===== src/rtl/signal_phase_sequencer.sv =====
// Traffic signal phase sequencer: four approaches served in turn, each phase a
// countdown followed by an all-red clearance, with a dark night mode.
module signal_phase_sequencer #(
  parameter int unsigned PHASE_TIME = 20,
  parameter int unsigned CLEAR_TIME = 2
) (
  input  logic       clk,
  input  logic       rst,
  input  logic       tick,
  input  logic       hold,
  input  logic       night_mode,
  output logic [4:0] Count_out,
  output logic [1:0] signal_Pos,
  output logic       signal,
  output logic       light_out_time,
  output logic       phase_done
);

  typedef enum logic [1:0] {
    RUN   = 2'd0,
    CLEAR = 2'd1,
    DARK  = 2'd2
  } state_t;

  localparam logic [4:0] PHASE_LOAD = 5'(PHASE_TIME);
  localparam logic [3:0] CLEAR_LOAD = 4'(CLEAR_TIME);

  state_t     state, state_nxt;
  logic [3:0] clr_cnt, clr_nxt;
  logic [4:0] count_nxt;
  logic [1:0] pos_nxt;
  logic       sig_nxt, light_nxt, done_nxt;
  logic       eff_tick;

  // hold beats tick; in DARK the raw tick is used instead.
  assign eff_tick = tick & ~hold;

  // NOTE: every variable gets its default before the case so that paths
  // which do not assign it hold the register value instead of inferring a latch.
  always_comb begin
    state_nxt = state;
    count_nxt = Count_out;
    clr_nxt   = clr_cnt;
    pos_nxt   = signal_Pos;
    sig_nxt   = signal;
    light_nxt = light_out_time;
    done_nxt  = 1'b0;

    case (state)
      RUN: begin
        if (eff_tick) begin
          sig_nxt = ~signal;
          if (Count_out != 5'd0) begin
            count_nxt = Count_out - 5'd1;
          end else begin
            state_nxt = CLEAR;
            clr_nxt   = CLEAR_LOAD;
          end
        end
      end

      CLEAR: begin
        if (eff_tick) begin
          sig_nxt = ~signal;
          if (clr_cnt > 4'd1) begin
            clr_nxt = clr_cnt - 4'd1;
          end else begin
            // Exit tick: night_mode is only sampled here.
            clr_nxt  = 4'd0;
            done_nxt = 1'b1;
            if (night_mode) begin
              state_nxt = DARK;
              pos_nxt   = 2'd0;
              count_nxt = 5'd0;
              light_nxt = 1'b1;
              sig_nxt   = 1'b0;
            end else begin
              state_nxt = RUN;
              pos_nxt   = signal_Pos + 2'd1;
              count_nxt = PHASE_LOAD;
            end
          end
        end
      end

      DARK: begin
        sig_nxt   = 1'b0;
        light_nxt = 1'b1;
        if (tick && !night_mode) begin
          state_nxt = RUN;
          pos_nxt   = 2'd0;
          count_nxt = PHASE_LOAD;
          light_nxt = 1'b0;
        end
      end

      default: begin
        state_nxt = RUN;
        count_nxt = PHASE_LOAD;
        clr_nxt   = 4'd0;
        pos_nxt   = 2'd0;
        sig_nxt   = 1'b0;
        light_nxt = 1'b0;
      end
    endcase
  end

  // NOTE: sequential state uses non-blocking assignments so every register
  // samples the pre-edge values regardless of statement order.
  always_ff @(posedge clk or posedge rst) begin
    if (rst) begin
      state          <= RUN;
      Count_out      <= PHASE_LOAD;
      clr_cnt        <= 4'd0;
      signal_Pos     <= 2'd0;
      signal         <= 1'b0;
      light_out_time <= 1'b0;
      phase_done     <= 1'b0;
    end else begin
      state          <= state_nxt;
      Count_out      <= count_nxt;
      clr_cnt        <= clr_nxt;
      signal_Pos     <= pos_nxt;
      signal         <= sig_nxt;
      light_out_time <= light_nxt;
      phase_done     <= done_nxt;
    end
  end

endmodule


===== config.mk =====
export PLATFORM = ihp-sg13g2
export DESIGN_NAME = signal_phase_sequencer
export DESIGN_NICKNAME = d
export VERILOG_FILES = /design/src/rtl/signal_phase_sequencer.sv
export SDC_FILE = /design/constraint.sdc
export NUM_CORES = 1
export LEC_CHECK = 0
export BUFFER_PORTS_ARGS = -buffer_cell sg13g2_buf_2
export CAP_MARGIN = 20
export CORE_AREA = 20 20 83 86
export DETAILED_ROUTE_END_ITERATION = 8
export DIE_AREA = 0 0 103 106
export GPL_TIMING_DRIVEN = 0
export PLACE_DENSITY = 0.64
export RECOVER_POWER = 50
export SETUP_SLACK_MARGIN = 0.4
export SLEW_MARGIN = 20
export SYNTH_ARGS = -nofsm -noshare
export SYNTH_HDL_FRONTEND = slang
export SYNTH_SLANG_ARGS = --single-unit

===== constraint.sdc =====
create_clock -name clk -period 2.2 [get_ports clk]
set_input_delay 0.11 -clock clk [delete_from_list [all_inputs] [get_ports clk]]
set_output_delay 0.11 -clock clk [all_outputs]
set_load 0.02 [all_outputs]

# --- Word-level counts from Yosys, hierarchy flattened ---
# Index checks and enable logic that the tools add are counted.
word_totals:
  regBits: 16
  latch_bits: 0
  mem_bits_rw: 0
  romBits: 0
  inputBits: 5
  wordCells: 71
  n_memories: 0
op_classes:
  n_addsub: 3
  n_mul: 0
  div: 0
  n_lt_le_gt_ge: 1
  n_eq_ne: 9
  shifts: 0
  n_mux: 36
  bitwise_logic: 5
  reduce_logical: 10
op_table:
  columns: ["operator", "count"]
  rows:
  - ["2-to-1 mux 5 bit", 6]
  - ["2-to-1 mux 2 bit", 9]
  - ["2-to-1 mux 4 bit", 4]
  - ["one-hot mux 5 bit (3 select lines)", 1]
  - ["inequality test 2 bit, second input constant", 7]
  - ["one-hot mux 2 bit (3 select lines)", 2]
  - ["one-hot mux 4 bit (3 select lines)", 1]
  - ["AND reduction 4 bit", 3]
  - ["2-to-1 mux 1 bit", 11]
  - ["AND reduction 5 bit", 2]
  - ["nonzero test 5 bit", 1]
  - ["subtractor 5 x 1 -> 5 bit, second input constant", 1]
  - ["> comparator 4 x 1 -> 1 bit, second input constant", 1]
  - ["NOT 1 bit", 4]
  - ["subtractor 4 x 1 -> 4 bit, second input constant", 1]
  - ["one-hot mux 1 bit (3 select lines)", 1]
  - ["adder 2 x 1 -> 2 bit, second input constant", 1]
  - ["== test 2 x 1 -> 1 bit, second input constant", 1]
  - ["== test 2 bit, second input constant", 1]
  - ["logical NOT 2 bit", 1]
  - ["one-hot mux 1 bit (2 select lines)", 1]
  - ["AND reduction 2 bit", 1]
  - ["bitwise AND 1 bit", 1]
  - ["logical AND 1 bit", 1]
  - ["logical NOT 1 bit", 1]

# --- Longest topological paths before layout ---
logic_depth:
  word_depth: 5
  depth_mapped: 5

# --- Worst setup path before layout ---
# Ideal clock, no wire load.
synth_path:
  path_kind: "reg2reg"
  start: "register state[1]"
  end: "register clr_cnt[1]"
  arrival_time_ns: 0.801
  required_ns: 2.081
  path_slack_ns: 1.279
  stages_incl_launch_ff: 6
  n_path_buf: 1
  synth_period_minus_slack_ns: 0.921
  path_cell_list: "dfrbpq_1 > buf_16 > or3_1 > o21ai_1 > nand3_1 > a21o_1"
synth_via:
  elab_chain_cells: 3
synth_lines:
  columns: ["item", "line_no", "text"]
  rows:
  - ["start, declared", "28", "state_t state, state_nxt;"]
  - ["start signal, assigned", "120", "state <= state_nxt;"]
  - ["== test 2 x 1 -> 1 bit (tied with other cells)", "49", "case (state)"]
  - ["inequality test 2 bit (no line) or NOT 1 bit (tied branches)", null, null]
  - ["AND reduction 4 bit (no line)", null, null]
  - ["end signal, assigned", "122", "clr_cnt <= clr_nxt;"]
  - ["end, declared", "29", "logic [3:0] clr_cnt, clr_nxt;"]
# Several ways; a longest one is shown, not always the timed one.
# A chain may end at the register's enable or synchronous reset.

# --- Worst setup path in the final report ---
layout_path:
  start: "register state[1]"
  end: "register Count_out[4]"
layout_via:
  elab_chain_cells: 3
layout_lines:
  columns: ["item", "line_no", "text"]
  rows:
  - ["== test 2 bit (tied with other cells)", "49", null]
  - ["inequality test 2 bit (no line)", null, null]
  - ["AND reduction 5 bit (no line)", null, null]
  - ["end signal, assigned", "121", "Count_out <= count_nxt;"]
  - ["end, declared", "12", "output logic [4:0] Count_out,"]
# Several ways; a longest one is shown, not always the timed one.

==> metrics.txt <==
RSZ-0062 raised after global routing no; fraction of final layout cells sized beyond drive strength 1 12.21%; post-synthesis simple-gate area fraction 26.97%; CTS Buf Count 5; clk_skew 2.481 ps; Hold/Removal Path Class in2reg; static leakage 125.6 nW; largest family of logic cells by synthesized area simple AND/OR/NAND/NOR gates; final worst path period need 1240 ps; PD cells 503.2 nW/um2; Die X 103 um; multi-input logic area 782.0 um2; outcome completed; fmax 806.7 MHz; total negative slack 0 ps; crit path capture type flip-flop; Metal2 WL 1.682 mm; Routed Antenna Nets 0; Slew Limit Fails 0; Synth Warn # 1; antenna violations before repair 0; Remaining DRCs 0; GR Util All Layers 4.422%; mux cell area share after synthesis 0%; crit path kind reg2reg; core area 3774 um2; die height 106 um; CP required 2270 ps; Slew Limit Headroom 90.45%; full die area 10920 um2; reg2reg path depth 6; Vias/cell 6.298; Worst EP arrival 1310 ps; Skew-Pair Late Insertion Delay 190 ps; Worst Max-Slew Pin Slew 239.4 ps; antenna cells 0; Worst Hold Launch night_mode; DR vias 825; max-cap viol count 0; Post-CTS Setup Bufs 0; Critical Path, Cell by Cell buf_16, buf_1, inv_1, a22oi_1, and2_1, a22oi_1; Startpoint Class flip-flop; WL per Instance 23.76 um; RR Startpoint state[1]$_DFFE_PP0P_; top_reg_cell synth dfrbpq_1; CTS sink count 16; Worst Path Max Fanout 8; Reg area 783.8 um2; Worst-path clk slew 50 ps; most common cell in the netlist dfrbpq_1; Distinct cells, synth 25; syn_nets 113; Ports 15; Mean Syn Cell Area 15.57 um2; Initial DRC Count 66; Hold Path Sink state[1]$_DFFE_PP0P_; hold depth 3; CTS tree built; first-pass GRT wire length 5.112 mm; Final nets 138; Longest Clk Path Bufs 2; top cells by area, synth dfrbpq_1, o21ai_1, nand3_1; Layout fillers 230; post-synth top area cell dfrbpq_1; CP peak stage delay 230 ps; synthesized instance count 108; clk root buf buf_2; largest net degree at the start of global routing 9; dpl cell area 1838 um2; VDD IR max 2823 uV; final hold violation count 0; Compound-Gate Fraction of Synth Area 19.51%; post-cts sizing count 0; CP max stage cell dfrbpq_1; total number of H-tree levels 2; post-synth top area share 46.61%; Netlist Area Pre-Place 1682 um2; final instance area 1867 um2; R2R setup slack 960 ps; xor/xnor share of the synthesized area 0%; Area Overhead vs Synth 11.00%; PortBufs 14; Routed Metal4 length 59 um; most frequent CP cell a22oi_1; initial core utilization 44.57%; total iterations of the first detailed-routing run 4; Tcrit/Tclk final 56.34%; Final Wtd Congestion 0.4729; final WL 3.113 mm; max-fanout violation count 0; Yosys reg bits 16; post-synthesis sequential area ratio 46.61%; tap cell count 0; Metal3 wire len 1.372 mm; top post-synthesis cells by count dfrbpq_1, o21ai_1, nand3_1, inv_1; CTS Hold Bufs 0; final setup vio count 0; vias in the first global route 826; grt total ovfl 0; Std-Cell Rows 16; dpl hpwl 2.393 mm; Critical R2R Capture Count_out[4]$_DFFE_PP1P_
## cell type report
| cell class | instances | area share [%] |
|---|---|---|
| Clock buffer | 5 | 2.430 |
| Multi-Input combinational cell | 80 | 41.89 |
| Inverter | 9 | 2.624 |
| Buffer | 3 | 3.596 |
| Timing Repair Buffer | 18 | 7.483 |
| Sequential cell | 16 | 41.98 |
## worst max-delay path, delay by kind of cell (launching register included)
| kind | cells | cell delay (ps) |
|---|---|---|
| flip-flops | 1 | 230 |
| AO/OA/AOI/OAI | 2 | 310 |
| buffers and inverters | 3 | 380 |
| AND/OR/NAND/NOR | 1 | 190 |
## placed cells by master (no fill, tap or decap)
cell type	instances
a21o_1	6
a21oi_1	8
a221oi_1	1
a22oi_1	6
and2_1	3
buf_1	14
buf_16	1
buf_2	10
buf_4	1
dfrbpq_1	16
inv_1	9
nand2_1	8
nand2b_1	3
nand2b_2	1
nand3_1	10
nand3b_1	2
nor2_1	6
nor2b_1	2
nor2b_2	1
nor3_1	2
nor4_1	3
nor4_2	1
o21ai_1	11
or2_1	3
or2_2	1
or3_1	2
## cell families (layout without fill, tap and decap cells)
| kind of cell | count (synthesis) | in the layout |
|---|---|---|
| compound gates | 32 | 32 |
| buf+inv | 12 | 35 |
| flops | 16 | 16 |
| simple gates | 48 | 48 |
## sequential cells by signal (all words and copies together), names as in the netlist
name            flops
light_out_time      1
signal_Pos          2
signal              1
phase_done          1
Count_out           5
clr_cnt             4
state               2
## through the flow
step / hold slack (ps) / cells / worst slack, ps / power (mW) / util [%]
floorplan: 220.8 / 108 / 1279 / 0.7513 / -
global placement: 267.6 / 122 / 1170 / 0.8401 / 47.93
detailed placement: 267.1 / 126 / 965.6 / 0.8514 / 48.70
CTS: 154.8 / 131 / 954.8 / 0.9608 / 49.90
global route: 144.8 / 131 / 845.2 / 0.9943 / 49.47
finish: 149.5 / 131 / 960.5 / 0.9394 / 49.47
## power breakdown
| part | switching (mW) | internal [mW] |
|---|---|---|
| Sequential | 0.0522 | 0.512 |
| Clock | 0.0638 | 0.0449 |
| Combinational | 0.151 | 0.115 |
## worst max-delay path by stage
| stage | slack [ps] | depth (start not counted) | to | startpoint |
|---|---|---|---|---|
| after floorplan | 1280 | 5 | clr_cnt[1]$_DFFE_PP0P_ | state[1]$_DFFE_PP0P_ |
| after detailed placement | 970 | 6 | signal_Pos[1]$_DFFE_PP0P_ | state[1]$_DFFE_PP0P_ |
| after CTS | 950 | 6 | signal_Pos[1]$_DFFE_PP0P_ | state[1]$_DFFE_PP0P_ |
| after global placement | 1170 | 4 | clr_cnt[2]$_DFFE_PP0P_ | state[0]$_DFFE_PP0P_ |
| final | 960 | 6 | Count_out[4]$_DFFE_PP1P_ | state[1]$_DFFE_PP0P_ |
| after global routing | 850 | 6 | signal_Pos[1]$_DFFE_PP0P_ | state[1]$_DFFE_PP0P_ |
## routing by layer
layer	GRT usage, %	vias up	part of all wire (%)
Metal5	0	-	0
Metal1	-	439	-
Metal4	0.1379	0	1.9
Metal3	6.583	16	44
Metal2	11.77	370	54
Power figures use the tool's default switching activity.
